===== config.mk =====
export PLATFORM = ihp-sg13g2
export DESIGN_NAME = axi_read_burst_generator_flat
export DESIGN_NICKNAME = d
export VERILOG_FILES = /design/src/rtl/axi_pkg.sv /design/src/rtl/axi_read_address_channel.sv /design/src/rtl/axi_read_burst_generator.sv /design/src/flat_wrapper.sv
export SDC_FILE = /design/constraint.sdc
export NUM_CORES = 1
export LEC_CHECK = 0
export BUFFER_PORTS_ARGS = -buffer_cell sg13g2_buf_2
export CAP_MARGIN = 20
export CORE_AREA = 22 22 148 151
export DETAILED_ROUTE_END_ITERATION = 10
export DIE_AREA = 0 0 170 173
export PLACE_DENSITY_LB_ADDON = 0.1
export RECOVER_POWER = 50
export SYNTH_ARGS = -nofsm -noshare
export SYNTH_HDL_FRONTEND = slang
export SYNTH_SLANG_ARGS = --single-unit

===== constraint.sdc =====
create_clock -name clock -period 2.1 [get_ports clock]
set_input_delay 0.42 -clock clock [delete_from_list [all_inputs] [get_ports clock]]
set_output_delay 0.42 -clock clock [all_outputs]
set_load 0.1 [all_outputs]

===== src/rtl/axi_pkg.sv =====
// Shared AXI constants and helpers used by the AR-channel burst generator.
package axi_pkg;

  localparam logic [1:0] AXI_BURST_FIXED = 2'b00;
  localparam logic [1:0] AXI_BURST_INCR  = 2'b01;
  localparam logic [1:0] AXI_BURST_WRAP  = 2'b10;

  localparam logic [3:0] AXI_ARCACHE_DEVICE_NONBUF        = 4'b0000;
  localparam logic [3:0] AXI_ARCACHE_DEVICE_BUF           = 4'b0001;
  localparam logic [3:0] AXI_ARCACHE_NORMAL_NONCACHE      = 4'b0010;
  localparam logic [3:0] AXI_ARCACHE_NORMAL_NONCACHE_BUF  = 4'b0011;

  localparam int unsigned AXI_4K_BYTES = 4096;

  // AxSIZE encoding for a power-of-two beat width in bytes
  function automatic logic [2:0] size_from_bytes(input int unsigned bytes);
    logic [2:0] size;
    size = 3'd0;
    for (int unsigned i = 0; i < 8; i++) begin
      if ((32'd1 << i) == bytes) size = 3'(i);
    end
    return size;
  endfunction

endpackage


===== src/rtl/axi_read_address_channel.sv =====
// AXI4 read-address channel bundle with master/slave views.
interface axi_read_address_channel #(
  parameter int unsigned AXI_ARID_WIDTH   = 1,
  parameter int unsigned AXI_ARADDR_WIDTH = 32,
  parameter int unsigned AXI_ARUSER_WIDTH = 0
);
  // A zero-width user field is carried as one tied-off bit
  localparam int unsigned USER_W = (AXI_ARUSER_WIDTH > 0) ? AXI_ARUSER_WIDTH : 1;

  logic [AXI_ARID_WIDTH-1:0]   arid;
  logic [AXI_ARADDR_WIDTH-1:0] araddr;
  logic [7:0]                  arlen;
  logic [2:0]                  arsize;
  logic [1:0]                  arburst;
  logic                        arlock;
  logic [3:0]                  arcache;
  logic [2:0]                  arprot;
  logic [3:0]                  arqos;
  logic [3:0]                  arregion;
  logic [USER_W-1:0]           aruser;
  logic                        arvalid;
  logic                        arready;

  modport master (
    output arid, araddr, arlen, arsize, arburst, arlock, arcache,
           arprot, arqos, arregion, aruser, arvalid,
    input  arready
  );

  modport slave (
    input  arid, araddr, arlen, arsize, arburst, arlock, arcache,
           arprot, arqos, arregion, aruser, arvalid,
    output arready
  );

endinterface


===== src/rtl/axi_read_burst_generator.sv =====
// Turns beat-granular read requests into AXI4 INCR bursts, split at 4 KiB and
// MAX_BURST_BEATS, with the number of in-flight bursts capped by MAX_OUTSTANDING.
module axi_read_burst_generator
  import axi_pkg::*;
#(
  parameter int unsigned AXI_ARID_WIDTH   = 1,
  parameter int unsigned AXI_ARADDR_WIDTH = 32,
  parameter int unsigned AXI_ARUSER_WIDTH = 0,
  parameter int unsigned DATA_BYTES       = 8,
  parameter int unsigned MAX_BURST_BEATS  = 16,
  parameter int unsigned MAX_OUTSTANDING  = 4,
  parameter int unsigned BEATS_WIDTH      = 16,
  parameter int unsigned ARID_VALUE       = 0
) (
  input  logic                        clock,
  input  logic                        reset,
  input  logic                        req_valid,
  output logic                        req_ready,
  input  logic [AXI_ARADDR_WIDTH-1:0] req_addr,
  input  logic [BEATS_WIDTH-1:0]      req_beats,
  input  logic                        burst_done,
  output logic                        busy,
  axi_read_address_channel.master     m_axi_ar
);

  localparam int unsigned AW     = AXI_ARADDR_WIDTH;
  localparam int unsigned SHIFT  = $clog2(DATA_BYTES);
  localparam int unsigned BB_W   = $clog2(MAX_BURST_BEATS + 1);
  localparam int unsigned TB_W   = 13;
  localparam int unsigned CW     = (BEATS_WIDTH > TB_W) ? BEATS_WIDTH : TB_W;
  localparam int unsigned OW     = $clog2(MAX_OUTSTANDING + 1);
  localparam int unsigned USER_W = (AXI_ARUSER_WIDTH > 0) ? AXI_ARUSER_WIDTH : 1;
  localparam logic [2:0]  AR_SIZE = size_from_bytes(DATA_BYTES);

  typedef enum logic [1:0] {
    IDLE,
    CALC,
    ISSUE
  } state_e;

  state_e                 state_q, state_d;
  logic [AW-1:0]          cur_addr_q, cur_addr_d;
  logic [BEATS_WIDTH-1:0] remaining_q, remaining_d;
  logic [BB_W-1:0]        burst_beats_q, burst_beats_d;
  logic [7:0]             arlen_q, arlen_d;
  logic [OW-1:0]          outstanding_q, outstanding_d;
  logic                   arvalid_q;
  logic                   req_ready_q;
  logic                   busy_q;

  logic [CW-1:0]          to_boundary;
  logic [CW-1:0]          beat_min;
  logic                   ar_hs;

  assign ar_hs = arvalid_q & m_axi_ar.arready;

  // Beats left before the next 4 KiB page, and the resulting burst size
  always_comb begin
    to_boundary = CW'(TB_W'(TB_W'(AXI_4K_BYTES) - {1'b0, cur_addr_q[11:0]}) >> SHIFT);
    beat_min    = CW'(remaining_q);
    if (beat_min > CW'(MAX_BURST_BEATS)) beat_min = CW'(MAX_BURST_BEATS);
    if (beat_min > to_boundary)          beat_min = to_boundary;
  end

  // Next-state and datapath updates
  always_comb begin
    state_d       = state_q;
    cur_addr_d    = cur_addr_q;
    remaining_d   = remaining_q;
    burst_beats_d = burst_beats_q;
    arlen_d       = arlen_q;
    case (state_q)
      IDLE: begin
        if (req_valid && req_ready_q) begin
          cur_addr_d  = req_addr;
          remaining_d = req_beats;
          if (req_beats != '0) state_d = CALC;
        end
      end
      CALC: begin
        burst_beats_d = BB_W'(beat_min);
        arlen_d       = 8'(beat_min - CW'(1));
        if (outstanding_q != OW'(MAX_OUTSTANDING)) state_d = ISSUE;
      end
      ISSUE: begin
        if (ar_hs) begin
          cur_addr_d  = cur_addr_q + (AW'(burst_beats_q) << SHIFT);
          remaining_d = remaining_q - BEATS_WIDTH'(burst_beats_q);
          state_d     = (remaining_d == '0) ? IDLE : CALC;
        end
      end
      default: state_d = IDLE;
    endcase
  end

  // In-flight burst count; a handshake and a completion together cancel out
  always_comb begin
    outstanding_d = outstanding_q;
    if (ar_hs && !burst_done) begin
      outstanding_d = outstanding_q + OW'(1);
    end else if (!ar_hs && burst_done && (outstanding_q != '0)) begin
      outstanding_d = outstanding_q - OW'(1);
    end
  end

  always_ff @(posedge clock) begin
    if (reset) begin
      state_q       <= IDLE;
      cur_addr_q    <= '0;
      remaining_q   <= '0;
      burst_beats_q <= '0;
      arlen_q       <= '0;
      outstanding_q <= '0;
      arvalid_q     <= 1'b0;
      req_ready_q   <= 1'b0;
      busy_q        <= 1'b0;
    end else begin
      state_q       <= state_d;
      cur_addr_q    <= cur_addr_d;
      remaining_q   <= remaining_d;
      burst_beats_q <= burst_beats_d;
      arlen_q       <= arlen_d;
      outstanding_q <= outstanding_d;
      arvalid_q     <= (state_d == ISSUE);
      req_ready_q   <= (state_d == IDLE);
      busy_q        <= (state_d != IDLE) || (outstanding_d != '0);
    end
  end

  // A completion with nothing in flight means the R consumer is out of step
  assert property (@(posedge clock) disable iff (reset)
    !(burst_done && (outstanding_q == '0)));

  assign req_ready = req_ready_q;
  assign busy      = busy_q;

  assign m_axi_ar.arid     = AXI_ARID_WIDTH'(ARID_VALUE);
  assign m_axi_ar.araddr   = cur_addr_q;
  assign m_axi_ar.arlen    = arlen_q;
  assign m_axi_ar.arsize   = AR_SIZE;
  assign m_axi_ar.arburst  = AXI_BURST_INCR;
  assign m_axi_ar.arlock   = 1'b0;
  assign m_axi_ar.arcache  = AXI_ARCACHE_NORMAL_NONCACHE_BUF;
  assign m_axi_ar.arprot   = 3'b000;
  assign m_axi_ar.arqos    = 4'b0000;
  assign m_axi_ar.arregion = 4'b0000;
  assign m_axi_ar.aruser   = USER_W'(0);
  assign m_axi_ar.arvalid  = arvalid_q;

endmodule


===== src/flat_wrapper.sv =====
// flat-port wrapper written by rule: the top's interface ports become plain ports
module axi_read_burst_generator_flat import axi_pkg::*;
#(
  parameter int unsigned AXI_ARID_WIDTH   = 1,
  parameter int unsigned AXI_ARADDR_WIDTH = 32,
  parameter int unsigned AXI_ARUSER_WIDTH = 0,
  parameter int unsigned DATA_BYTES       = 8,
  parameter int unsigned MAX_BURST_BEATS  = 16,
  parameter int unsigned MAX_OUTSTANDING  = 4,
  parameter int unsigned BEATS_WIDTH      = 16,
  parameter int unsigned ARID_VALUE       = 0
)
  (clock, reset, req_valid, req_ready, req_addr, req_beats, burst_done, busy, m_axi_ar_arid, m_axi_ar_araddr, m_axi_ar_arlen, m_axi_ar_arsize, m_axi_ar_arburst, m_axi_ar_arlock, m_axi_ar_arcache, m_axi_ar_arprot, m_axi_ar_arqos, m_axi_ar_arregion, m_axi_ar_aruser, m_axi_ar_arvalid, m_axi_ar_arready);
  axi_read_address_channel #(.AXI_ARID_WIDTH(AXI_ARID_WIDTH), .AXI_ARADDR_WIDTH(AXI_ARADDR_WIDTH), .AXI_ARUSER_WIDTH(AXI_ARUSER_WIDTH)) m_axi_ar_i ();
  input  logic clock;
  input  logic reset;
  input  logic req_valid;
  output logic req_ready;
  input  logic [AXI_ARADDR_WIDTH-1:0] req_addr;
  input  logic [BEATS_WIDTH-1:0] req_beats;
  input  logic burst_done;
  output logic busy;
  output wire logic [$bits(m_axi_ar_i.arid)-1:0] m_axi_ar_arid;
  output wire logic [$bits(m_axi_ar_i.araddr)-1:0] m_axi_ar_araddr;
  output wire logic [$bits(m_axi_ar_i.arlen)-1:0] m_axi_ar_arlen;
  output wire logic [$bits(m_axi_ar_i.arsize)-1:0] m_axi_ar_arsize;
  output wire logic [$bits(m_axi_ar_i.arburst)-1:0] m_axi_ar_arburst;
  output wire logic [$bits(m_axi_ar_i.arlock)-1:0] m_axi_ar_arlock;
  output wire logic [$bits(m_axi_ar_i.arcache)-1:0] m_axi_ar_arcache;
  output wire logic [$bits(m_axi_ar_i.arprot)-1:0] m_axi_ar_arprot;
  output wire logic [$bits(m_axi_ar_i.arqos)-1:0] m_axi_ar_arqos;
  output wire logic [$bits(m_axi_ar_i.arregion)-1:0] m_axi_ar_arregion;
  output wire logic [$bits(m_axi_ar_i.aruser)-1:0] m_axi_ar_aruser;
  output wire logic [$bits(m_axi_ar_i.arvalid)-1:0] m_axi_ar_arvalid;
  input wire logic [$bits(m_axi_ar_i.arready)-1:0] m_axi_ar_arready;
  assign m_axi_ar_arid = m_axi_ar_i.arid;
  assign m_axi_ar_araddr = m_axi_ar_i.araddr;
  assign m_axi_ar_arlen = m_axi_ar_i.arlen;
  assign m_axi_ar_arsize = m_axi_ar_i.arsize;
  assign m_axi_ar_arburst = m_axi_ar_i.arburst;
  assign m_axi_ar_arlock = m_axi_ar_i.arlock;
  assign m_axi_ar_arcache = m_axi_ar_i.arcache;
  assign m_axi_ar_arprot = m_axi_ar_i.arprot;
  assign m_axi_ar_arqos = m_axi_ar_i.arqos;
  assign m_axi_ar_arregion = m_axi_ar_i.arregion;
  assign m_axi_ar_aruser = m_axi_ar_i.aruser;
  assign m_axi_ar_arvalid = m_axi_ar_i.arvalid;
  assign m_axi_ar_i.arready = m_axi_ar_arready;
  axi_read_burst_generator #(.AXI_ARID_WIDTH(AXI_ARID_WIDTH), .AXI_ARADDR_WIDTH(AXI_ARADDR_WIDTH), .AXI_ARUSER_WIDTH(AXI_ARUSER_WIDTH), .DATA_BYTES(DATA_BYTES), .MAX_BURST_BEATS(MAX_BURST_BEATS), .MAX_OUTSTANDING(MAX_OUTSTANDING), .BEATS_WIDTH(BEATS_WIDTH), .ARID_VALUE(ARID_VALUE)) u_core (.clock(clock), .reset(reset), .req_valid(req_valid), .req_ready(req_ready), .req_addr(req_addr), .req_beats(req_beats), .burst_done(burst_done), .busy(busy), .m_axi_ar(m_axi_ar_i));
endmodule

==> metrics.csv, run 1 <==
stage;metric;value;unit
status;status;complete, but fails checks;
status;violations;fanout limit;
floorplan;die_width;170;um
clocking;clk_latency;0.33;ns
timing;relSlewSlack;82.2;%
floorplan;io-pin-count;119;
grt;grt_usage;9.69;%
worst_setup_path;slowest_stage;dfrbpq_1;
detailed_routing;vias;5200;
job;maxCapViolations;0;
final_layout;post-route-cell-area;10400;um^2
final_layout;diodes;0;
worst_hold_path;min_path_cells;3;
floorplan;die_area;29400;um^2
worst_setup_path;arrival;2.18;ns
detailed_routing;dr.pass1.iters;5;
worst_setup_path;path_depth;11;
worst_setup_path;critPathBufInv;2;
synth;ys_seq_area_share;36.7;%
placed_design;dp_hpwl;17300;um
synth;synth_seq_cells;65;
detailed_routing;wl_metal2;10200;um
power;peakVddDrop;6.81;mV
worst_setup_path;cp.required;2.32;ns
power;power.leakage;368;nW
timing;hold_viol;0;
timing;finalSetupTns;0;ns
timing;worstMarginPinSlew;0.447;ns
final_layout;post_route_cells_drive_above_1_share;9.34;%
power;p_switching;1.14;mW
synth;synth.area.top_cells;dfrbpq_1 (37%), o21ai_1 (7.6%), buf_1 (5.6%), nor2_1 (4.9%), a21oi_1 (4.8%);
clocking;cts.path.max_buffers;2;
worst_setup_path;start_kind;flop;
placed_design;place_congestion;0.567;
worst_setup_path;rr_worst_depth;11;
worst_setup_path;critical_path_class;flop to flop;
timing;slew_viol_final;0;
placed_design;post_dp_cell_area;9960;um^2
clocking;htree_levels;4;
power;p_per_area;364;nW/um^2
grt;antenna_found_initial;0;
detailed_routing;wirelength;21400;um
clocking;clock_sinks;65;
final_layout;final_util;66.2;%
detailed_routing;drtIter0Drc;309;
synth;syn-cell-area;8680;um^2
timing;drv_fanout;1;
timing;fin_crit;1.96;ns
power;intPower;2.64;mW
synth;netlist_instances;645;
worst_hold_path;hp-class;primary input to flop;
floorplan;core_region_area;15700;um^2
worst_setup_path;critical_path.top_delay_family;simple AND/OR/NAND/NOR gates;
detailed_routing;vias_per_cell;6.15;
floorplan;fp.dieH;173;um
floorplan;row_count;33;
power;clock_power_share;26.2;%
final_layout;areaGrowthSynthToFinish;19.6;%
clocking;cts_tree;built;
grt;first_global_vias;5199;
synth;yosysTopAreaCellShare;36.7;%
clocking;cts-root-buf;buf_4;
power;pwr-share-seq;49.3;%
synth;syn_avg_cell_area;13.5;um^2
timing;fin_skew;0.00349;ns
synth;synth_cell_types;36;
timing;min_period_over_period;93.1;%
worst_setup_path;crit_fanout;7;
grt;grt_pass1_wl;33200;um
grt;grt_remaining_overflow;0;
power;switching_share;30.1;%
clocking;cts.clk_slew.worst_paths;0.03;ns
floorplan;initial_core_util;55.3;%
synth;ys_warn_count;1;
placed_design;post-place-ws;0.0310;ns
timing;finalSetupViolations;0;
detailed_routing;metal3_wirelength;9900;um
final_layout;nNetsFinal;886;
detailed_routing;dr_wl_metal4;1250;um
floorplan;nWellTaps;0;
timing;whs;0.264;ns
timing;setup_ws;0.145;ns
power;p_comb_share;24.5;%
detailed_routing;drc;0;
placed_design;port_buffers;95;
detailed_routing;wl_per_cell;25.3;um
detailed_routing;ant_nets;0;
clocking;cts_buffers;17;
worst_setup_path;crit_path_max_incr_delay;0.20;ns
synth;synth_top_cell_by_area;dfrbpq_1;
grt;grt_max_degree;17;
worst_setup_path;path_cells;nor3_1 -> buf_2 -> nand2b_1 -> o21ai_1 -> nand3_1 -> nand4_1 -> buf_2 -> nand4_1 -> nand2b_2 -> mux2_1 -> a21o_1;
worst_setup_path;end_kind;flop;
timing;fmax;0.511;GHz
cell usage after synthesis, drive strengths merged:
cell	count
a21o	17
a21oi	46
a221oi	16
a22oi	20
and2	19
and3	16
and4	8
buf	79
dfrbpq	65
inv	20
mux2	5
nand2	50
nand2b	18
nand3	28
nand3b	2
nand4	15
nor2	58
nor2b	8
nor3	35
nor4	9
o21ai	73
or2	10
or3	4
or4	5
tiehi	1
tielo	1
xnor2	14
xor2	3
worst paths after layout:
kind	slack, ns	start	endpoint
setup / recovery	0.14	u_core.m_axi_ar.araddr[0]$_SDFFE_PP0P_	u_core.m_axi_ar.arlen[0]$_SDFFE_PP0P_
hold / removal	0.26	req_addr[2]	u_core.m_axi_ar.araddr[2]$_SDFFE_PP0P_
setup reg to reg	0.14	u_core.m_axi_ar.araddr[0]$_SDFFE_PP0P_	u_core.m_axi_ar.arlen[0]$_SDFFE_PP0P_
hold reg to reg	0.30	u_core.m_axi_ar.araddr[29]$_SDFFE_PP0P_	u_core.m_axi_ar.araddr[29]$_SDFFE_PP0P_
through the flow:
stage | std cells | total power [mW]
after global routing | 846 | 3.93
final | 846 | 3.78
after CTS | 843 | 3.80
after detailed placement | 811 | 2.80
after global placement | 811 | 2.78
after floorplan | 731 | 2.59
cell families (layout without fill, tap and decap cells):
logic type / Yosys count / in the layout / synth area share [%]
AOI/OAI and AO/OA: 172 / 172 / 20.1
xor gates and xnor gates: 17 / 17 / 2.84
buffers and inverters: 99 / 214 / 9.12
DFF: 65 / 65 / 36.7
muxes: 5 / 5 / 1.05
other: 2 / 88 / 0.167
and+or+nand+nor: 285 / 285 / 30.0
registers in the layout (all words and copies together), names as in the netlist, 3 cells and up:
register and flops:
u_core.m_axi_ar.araddr 32, u_core.remaining_q 16, u_core.burst_beats_q 5, u_core.m_axi_ar.arlen 5, u_core.outstanding_q 3
cell type report:
class	count	area, um^2
clock buffers	17	392
clock inverters	15	81.6
fillers	884	5310
tie cells	88	639
repair buffers	162	1280
flip-flops and latches	65	3190
multi-input cells	479	4690
inverters	20	109
metal layers:
metal   global-route usage (%)  part of all wire, %  vias up
Metal1                       -                    -     2600
Metal2                    22.5                   48     2371
Metal3                    16.2                   46      225
Metal4                   0.692                  5.8        4
Metal5                       0                0.070        -
power groups by stage:
stage	Sequential, mW	Combinational [mW]	Clock [mW]
3_5_place_dp	1.88	0.921	0
5_1_grt	1.87	0.999	1.06
6_report	1.86	0.928	0.990
2_1_floorplan	2.07	0.526	0
4_1_cts	1.86	0.925	1.01
3_3_place_gp	1.88	0.908	0
layout by cell type, fill, tap and decap left out, types with 9 or more instances in the layout:
cell	instances
or2_1	9
nand4_1	15
o21ai_1	73
nand2_1	50
nor2_1	58
nand3_1	28
and2_1	19
buf_2	56
xnor2_1	14
tielo	18
nand2b_1	17
inv_1	35
nor3_1	35
a21oi_1	46
a21o_1	17
tiehi	70
buf_1	105
buf_8	16
and3_1	16
a221oi_1	16
a22oi_1	20
dfrbpq_1	64
what timing repair did:
| item | in CTS | in global routing |
|---|---|---|
| endpoints found under the setup margin | 0 | 12 |
| setup buffers | 0 | 3 |
| resized for setup | 0 | 2 |
| hold buffers | 0 | 0 |
| endpoints found under the hold margin | 0 | 0 |
worst register-to-register path: stages, from the launching register on:
cell and delay (ns):
dfrbpq_1 0.20, nor3_1 0.18, buf_2 0.16, nand2b_1 0.11, o21ai_1 0.17, nand3_1 0.18, nand4_1 0.09, buf_2 0.10
nand4_1 0.18, nand2b_2 0.15, mux2_1 0.20, a21o_1 0.12
No activity file was read; power rests on OpenSTA's default activity.
==> inputs of run 2 (changes only) <==
- ABC_AREA: unset -> 1
- CORE_AREA: 22 22 148 151 -> 22 22 145 148
- DIE_AREA: 0 0 170 173 -> 0 0 167 170
==> run 2 against run 1 <==
The run still ends with fanout limit unresolved. Combinational power hardly changed. Sequential share of layout area grew 0.42 points. Die area fell by 3.5%. Global-route usage shrank 0.76 points. Sequential power hardly changed. Hold slack worse by 0.00053 ns. Non-clock buffer count increased by 11. Synthesized area shrank 6.1%. Core utilization up 0.91 points. Highest routed layer unchanged.
==> metrics.csv, run 2 <==
stage;metric;value;unit
detailed_routing;vias_per_cell;5.50;
grt;grt_remaining_overflow;0;
worst_setup_path;ff2ff_setup_slack;0.09;ns
worst_setup_path;crit_top_cell;nand3_1;
clocking;htree_levels;4;
detailed_routing;wl_metal2;10000;um
status;violations;fanout limit;
status;status;complete, but fails checks;
final_layout;post_route_cells_drive_above_1_share;14.2;%
timing;worstMarginPinSlew;0.459;ns
clocking;hold_buffers;0;
power;p_per_area;367;nW/um^2
floorplan;initial_core_util;53.1;%
timing;fmax;0.496;GHz
timing;finalSetupTns;0;ns
final_layout;num-fill-cells;836;
worst_setup_path;slowest_stage;dfrbpq_1;
worst_setup_path;crit_path_max_incr_delay;0.22;ns
synth;synthTopCellsByCount;nand2_1 (90), o21ai_1 (78), a21oi_1 (74), dfrbpq_1 (65), inv_1 (63);
clocking;clk_latency;0.33;ns
worst_setup_path;critPathBufInv;0;
detailed_routing;drtIter0Drc;235;
final_layout;final_common_cell;buf_1;
placed_design;place_congestion;0.531;
worst_setup_path;crit_fanout;5;
timing;finalSetupViolations;0;
worst_setup_path;crit_start;u_core.burst_beats_q[2]$_SDFFE_PP0P_;
timing;hold_viol;0;
synth;synth_seq_cells;65;
worst_setup_path;critical_path.top_delay_family;simple AND/OR/NAND/NOR gates;
final_layout;largest_reg_flops;32;
synth;syn_avg_cell_area;13.1;um^2
worst_setup_path;start_kind;flop;
worst_setup_path;rr_worst_depth;15;
detailed_routing;dr.pass1.iters;4;
timing;min_period_over_period;95.9;%
detailed_routing;wirelength;18900;um
floorplan;fp.dieH;170;um
power;power.leakage;351;nW
synth;yosysMostFrequentCell;nand2_1;
clocking;cts_buffers;17;
grt;grt_max_degree;17;
final_layout;areaGrowthSynthToFinish;26.2;%
grt;grt_usage;8.92;%
worst_hold_path;hp-class;primary input to flop;
clocking;cts.clk_slew.worst_paths;0.03;ns
worst_setup_path;arrival;2.23;ns
synth;ys_seq_area_share;39.1;%
synth;synthFlopType;dfrbpq_1;
detailed_routing;dr_wl_metal4;817;um
placed_design;dp_hpwl;15200;um
synth;netlist_instances;623;
final_layout;nNetsFinal;898;
grt;antenna_found_initial;0;
timing;fin_crit;2.01;ns
grt;grt_pass1_wl;28900;um
final_layout;diodes;0;
timing;relSlewSlack;81.7;%
timing;rsz0062_at_grt;yes;
final_layout;post-route-cell-area;10300;um^2
worst_setup_path;path_cells;xor2_1 -> nand2_2 -> nand2_2 -> nand2_2 -> nand3_1 -> nand3_1 -> nor3_2 -> nand3_1 -> nor3_2 -> nand3_1 -> nor3_2 -> nand2_1 -> xnor2_1 -> o21ai_1 -> a21oi_1;
worst_setup_path;critical_path_class;flop to flop;
grt;first_global_vias;4664;
timing;slew_viol_final;0;
final_layout;final_cell_mix;buf_1 (110), nand2_1 (86), inv_1 (78), o21ai_1 (78), a21oi_1 (72);
clocking;cts_tree;built;
detailed_routing;drc;0;
final_layout;layoutNonFillerInstCount;858;
floorplan;die_width;167;um
timing;fin_skew;0.00697;ns
detailed_routing;ant_nets;0;
floorplan;nWellTaps;0;
synth;yosysTopAreaCellShare;39.1;%
clocking;cts.path.max_buffers;2;
clocking;clock_sinks;65;
timing;drv_fanout;1;
detailed_routing;wl_per_cell;22.0;um
placed_design;post_dp_cell_area;9650;um^2
detailed_routing;metal3_wirelength;8050;um
job;maxCapViolations;0;
synth;syn-cell-area;8140;um^2
worst_setup_path;r2r_end;u_core.m_axi_ar.araddr[27]$_SDFFE_PP0P_;
worst_setup_path;r2r_start;u_core.burst_beats_q[2]$_SDFFE_PP0P_;
floorplan;row_count;33;
floorplan;core_region_area;15300;um^2
worst_setup_path;path_depth;15;
placed_design;post-place-cells;810;
power;peakVddDrop;6.20;mV
synth;synth_top_cell_by_area;dfrbpq_1;
worst_setup_path;worstSetupEndpoint;u_core.m_axi_ar.araddr[27]$_SDFFE_PP0P_;
floorplan;io-pin-count;119;
worst_setup_path;end_kind;flop;
synth;synth.area.top_cells;dfrbpq_1 (39%), o21ai_1 (8.7%), a21oi_1 (8.2%), nand2_1 (8.0%), buf_1 (4.5%);
detailed_routing;vias;4719;
clocking;cts-root-buf;buf_4;
worst_setup_path;cp.required;2.31;ns
floorplan;die_area;28400;um^2
synth;ys_warn_count;1;
placed_design;port_buffers;95;
synth;synth_cell_types;37;
-- run 2: cell types whose count changed in the layout (fill, tap and decap cells not counted), moves of 10 or more --
cell | previous run | this run
inv_1 | 35 | 78
nand2_1 | 50 | 86
nor3_1 | 35 | 7
a21oi_1 | 46 | 72
nor2_1 | 58 | 33
a22oi_1 | 20 | 1
and2_1 | 19 | 2
and3_1 | 16 | 1
xor2_1 | 3 | 14
nand4_1 | 15 | 5
-- run 2: routing by layer --
| layer | vias up | global-route usage, % | part of all wire (%) |
|---|---|---|---|
| Metal2 | 2101 | 23.3 | 53 |
| Metal4 | 2 | 0.114 | 4.3 |
| Metal3 | 141 | 13.6 | 43 |
| Metal1 | 2475 | - | - |
| Metal5 | - | 0 | 0.069 |
-- run 2: how the worst min path moves through the flow --
stage / from / to / slack (ns) / depth (start not counted)
floorplan: u_core.remaining_q[11]$_SDFFE_PP0P_ / u_core.remaining_q[11]$_SDFFE_PP0P_ / 0.29 / 2
global placement: u_core.m_axi_ar.araddr[2]$_SDFFE_PP0P_ / u_core.m_axi_ar.araddr[2]$_SDFFE_PP0P_ / 0.29 / 2
detailed placement: u_core.m_axi_ar.araddr[2]$_SDFFE_PP0P_ / u_core.m_axi_ar.araddr[2]$_SDFFE_PP0P_ / 0.30 / 2
CTS: reset / u_core.m_axi_ar.araddr[5]$_SDFFE_PP0P_ / 0.24 / 2
global route: reset / u_core.m_axi_ar.araddr[5]$_SDFFE_PP0P_ / 0.24 / 2
finish: reset / u_core.m_axi_ar.araddr[5]$_SDFFE_PP0P_ / 0.26 / 2
-- run 2: kinds of logic after synthesis --
logic type / Yosys count / synth area share [%]
buffers and inverters: 121 / 10.0
xor gates and xnor gates: 37 / 6.59
and+or+nand+nor: 216 / 22.2
DFF: 65 / 39.1
AOI/OAI and AO/OA: 181 / 21.7
muxes: 1 / 0.223
other: 2 / 0.178
-- run 2: through the flow --
stage               hold WS (ns)  total power, mW  worst slack [ns]  utilization, %
floorplan                  0.295             2.57           -0.0703               -
global placement           0.286             2.77            0.0766            62.9
detailed placement         0.298             2.78            0.0486            62.9
CTS                        0.243             3.76            0.0247            66.0
global route               0.235             3.93           -0.0653            67.1
finish                     0.263             3.77            0.0851            67.1
-- run 2: cell type report --
| type | instances | area, um^2 | share of cell area, % |
|---|---|---|---|
| Sequential cell | 65 | 3200 | 31.1 |
| Clock buffer | 17 | 392 | 3.81 |
| Multi-Input combinational cell | 435 | 4240 | 41.2 |
| Inverter | 65 | 357 | 3.48 |
| Tie cell | 88 | 639 | 6.21 |
| Timing Repair Buffer | 173 | 1380 | 13.4 |
| Clock inverter | 15 | 81.6 | 0.794 |
-- run 2: timing repair --
item / in CTS / in global routing
setup endpoints to repair: 0 / 20
resized for setup: 0 / 26
setup buffers: 0 / 16
-- run 2: worst register-to-register path, stage delays in order, from the launching register on --
cell and delay [ns]:
dfrbpq_1 0.22, xor2_1 0.19, nand2_2 0.08, nand2_2 0.05
nand2_2 0.05, nand3_1 0.07, nand3_1 0.15, nor3_2 0.14
nand3_1 0.14, nor3_2 0.11, nand3_1 0.15, nor3_2 0.19
nand2_1 0.10, xnor2_1 0.10, o21ai_1 0.09, a21oi_1 0.07
-- run 2: power by group --
group | switching (mW) | internal [mW]
sequential | 0.0634 | 1.81
clock | 0.381 | 0.595
combinational | 0.673 | 0.252
==> inputs of run 3 (changes only) <==
- CORE_AREA: 22 22 145 148 -> 22 22 166 169
- DIE_AREA: 0 0 167 170 -> 0 0 188 191
- PLACE_DENSITY: unset -> 0.71
- PLACE_DENSITY_LB_ADDON: 0.1 -> unset
- REMOVE_ABC_BUFFERS: unset -> 1
==> run 3 against run 2 <==
The flow still finishes with violations (fanout limit). Global-route usage is 1.8 points lower. First-iteration DRC count is 14% lower. Design area is 4.0% higher. Sequential cell count stayed put. Sequential power hardly changed. Final cell count is 1.4% higher. Largest power group unchanged.
==> metrics.csv, run 3 (synthesis gave the netlist of run 2 again) <==
stage;metric;value;unit
final_layout;diodes;0;
detailed_routing;vias_per_cell;5.29;
detailed_routing;drtIter0Drc;203;
status;status;complete, but fails checks;
grt;antenna_found_initial;0;
floorplan;io-pin-count;119;
timing;slew_viol_final;0;
clocking;htree_levels;4;
detailed_routing;vias;4601;
floorplan;core_region_area;20600;um^2
worst_setup_path;arrival;2.16;ns
final_layout;num-fill-cells;1268;
placed_design;place_congestion;0.552;
worst_setup_path;end_kind;flop;
worst_setup_path;rr_worst_depth;16;
floorplan;die_width;188;um
worst_setup_path;critical_path.top_delay_family;simple AND/OR/NAND/NOR gates;
job;maxCapViolations;0;
detailed_routing;dr.pass1.iters;4;
timing;rsz0062_at_grt;yes;
final_layout;final_cell_mix;buf_1 (116), nand2_1 (86), o21ai_1 (78), inv_1 (77), a21oi_1 (73);
floorplan;fp.dieH;191;um
worst_setup_path;critical_path_class;flop to flop;
worst_hold_path;hp-class;flop to flop;
timing;finalSetupViolations;0;
timing;relSlewSlack;82.1;%
clocking;hold_buffers;0;
timing;finalSetupTns;0;ns
timing;min_period_over_period;95.0;%
timing;fin_crit;2.00;ns
clocking;cts-root-buf;buf_8;
placed_design;port_buffers;95;
worst_setup_path;critPathBufInv;0;
final_layout;post_route_cells_drive_above_1_share;13.4;%
final_layout;largest_reg_flops;32;
clocking;cts_tree;built;
floorplan;die_area;35900;um^2
timing;drv_fanout;1;
grt;grt_remaining_overflow;0;
floorplan;row_count;38;
detailed_routing;wirelength;19100;um
worst_setup_path;path_cells;nor2_2 -> o21ai_1 -> nand2_2 -> nand2_2 -> nand2_2 -> nand3_1 -> nand4_1 -> nor3_2 -> nand3_1 -> nor3_2 -> nand3_1 -> nor3_2 -> nand3_1 -> nand3_1 -> nand2_1 -> a21oi_2;
timing;fmax;0.501;GHz
grt;grt_usage;7.12;%
worst_setup_path;crit_top_cell;nand3_1;
final_layout;areaGrowthSynthToFinish;31.3;%
timing;whs;0.308;ns
power;power.leakage;660;nW
worst_setup_path;start_kind;flop;
worst_setup_path;crit_fanout;4;
worst_setup_path;cp.required;2.26;ns
worst_setup_path;r2r_end;u_core.m_axi_ar.araddr[31]$_SDFFE_PP0P_;
detailed_routing;ant_nets;0;
status;violations;fanout limit;
grt;grt_max_degree;17;
worst_setup_path;crit_start;u_core.burst_beats_q[1]$_SDFFE_PP0P_;
timing;hold_viol;0;
power;peakVddDrop;5.15;mV
worst_setup_path;worstSetupEndpoint;u_core.m_axi_ar.araddr[31]$_SDFFE_PP0P_;
grt;first_global_vias;4725;
detailed_routing;wl_per_cell;22.0;um
power;p_per_area;415;nW/um^2
worst_setup_path;slowest_stage;dfrbpq_2;
clocking;clk_latency;0.29;ns
final_layout;nNetsFinal;910;
floorplan;nWellTaps;0;
clocking;cts.path.max_buffers;2;
timing;fin_skew;0.00694;ns
detailed_routing;drc;0;
clocking;cts.clk_slew.worst_paths;0.03;ns
power;total_power;4.44;mW
timing;worstMarginPinSlew;0.449;ns
clocking;cts_buffers;17;
placed_design;dp_hpwl;15300;um
worst_setup_path;ff2ff_setup_slack;0.10;ns
floorplan;initial_core_util;39.5;%
grt;grt_pass1_wl;29600;um
clocking;clock_sinks;65;
worst_setup_path;r2r_start;u_core.burst_beats_q[1]$_SDFFE_PP0P_;
worst_setup_path;crit_path_max_incr_delay;0.20;ns
worst_setup_path;path_depth;16;
final_layout;final_common_cell;buf_1;
==> run 3: changes by cell type in the layout (fill, tap and decap cells not counted), moves of 5 or more <==
cell and change:
nor2_2 -5, buf_8 -15, nor2_1 +5, buf_1 +6
buf_16 +16, buf_2 +6
==> run 3: worst min path at each step <==
| stage | slack, ns | to | start | cells past startpoint |
|---|---|---|---|---|
| 2_1_floorplan | 0.29 | u_core.remaining_q[11]$_SDFFE_PP0P_ | u_core.remaining_q[11]$_SDFFE_PP0P_ | 2 |
| 3_3_place_gp | 0.29 | u_core.m_axi_ar.araddr[0]$_SDFFE_PP0P_ | u_core.m_axi_ar.araddr[0]$_SDFFE_PP0P_ | 2 |
| 3_5_place_dp | 0.29 | u_core.m_axi_ar.araddr[0]$_SDFFE_PP0P_ | u_core.m_axi_ar.araddr[0]$_SDFFE_PP0P_ | 2 |
| 4_1_cts | 0.30 | u_core.m_axi_ar.araddr[0]$_SDFFE_PP0P_ | u_core.m_axi_ar.araddr[0]$_SDFFE_PP0P_ | 2 |
| 5_1_grt | 0.32 | u_core.m_axi_ar.araddr[2]$_SDFFE_PP0P_ | req_addr[2] | 3 |
| 6_report | 0.31 | u_core.m_axi_ar.araddr[0]$_SDFFE_PP0P_ | u_core.m_axi_ar.araddr[0]$_SDFFE_PP0P_ | 2 |
==> run 3: timing repair <==
| item | 4_1_cts | 5_1_grt |
|---|---|---|
| setup buffers | 0 | 18 |
| endpoints found under the setup margin | 0 | 15 |
| endpoints found under the hold margin | 0 | 0 |
| gates resized for setup | 0 | 19 |
==> run 3: metal layers <==
| layer | wire length (um) | up-vias | GRT usage [%] |
|---|---|---|---|
| Metal2 | 10200 | 2052 | 17.4 |
| Metal3 | 8710 | 51 | 11.8 |
| Metal5 | 0 | - | 0 |
| Metal1 | - | 2498 | - |
| Metal4 | 241 | 0 | 0 |
==> run 3: through the flow <==
step / cells / area, um^2 / worst slack, ns / util [%]
after detailed placement: 820 / 9710 / 0.0324 / 47.1
after floorplan: 653 / 8320 / -1.23 / -
after global routing: 870 / 10700 / -0.0919 / 51.9
after CTS: 852 / 10500 / 0.00786 / 51.2
after global placement: 820 / 9710 / 0.118 / 47.1
final: 870 / 10700 / 0.105 / 51.9
==> run 3: layout make-up <==
cell class | count | area (um^2) | area share (%)
Clock buffer | 17 | 749 | 7.01
Sequential cell | 65 | 3190 | 29.8
Timing Repair Buffer | 185 | 1470 | 13.8
Multi-Input combinational cell | 435 | 4200 | 39.3
Clock inverter | 15 | 81.6 | 0.763
Tie cell | 88 | 639 | 5.97
Inverter | 65 | 363 | 3.39
==> run 3: power by group <==
group	total, mW	switching [mW]	internal [mW]
clock network	1.64	0.484	1.16
logic	0.934	0.670	0.264
registers	1.87	0.0578	1.81
==> run 3: worst min-delay path, delay by kind of cell (launching register included) <==
| family | cells | cell delay [ns] |
|---|---|---|
| buf+inv | 1 | 0.04 |
| compound gates | 1 | 0.05 |
| flops | 1 | 0.19 |
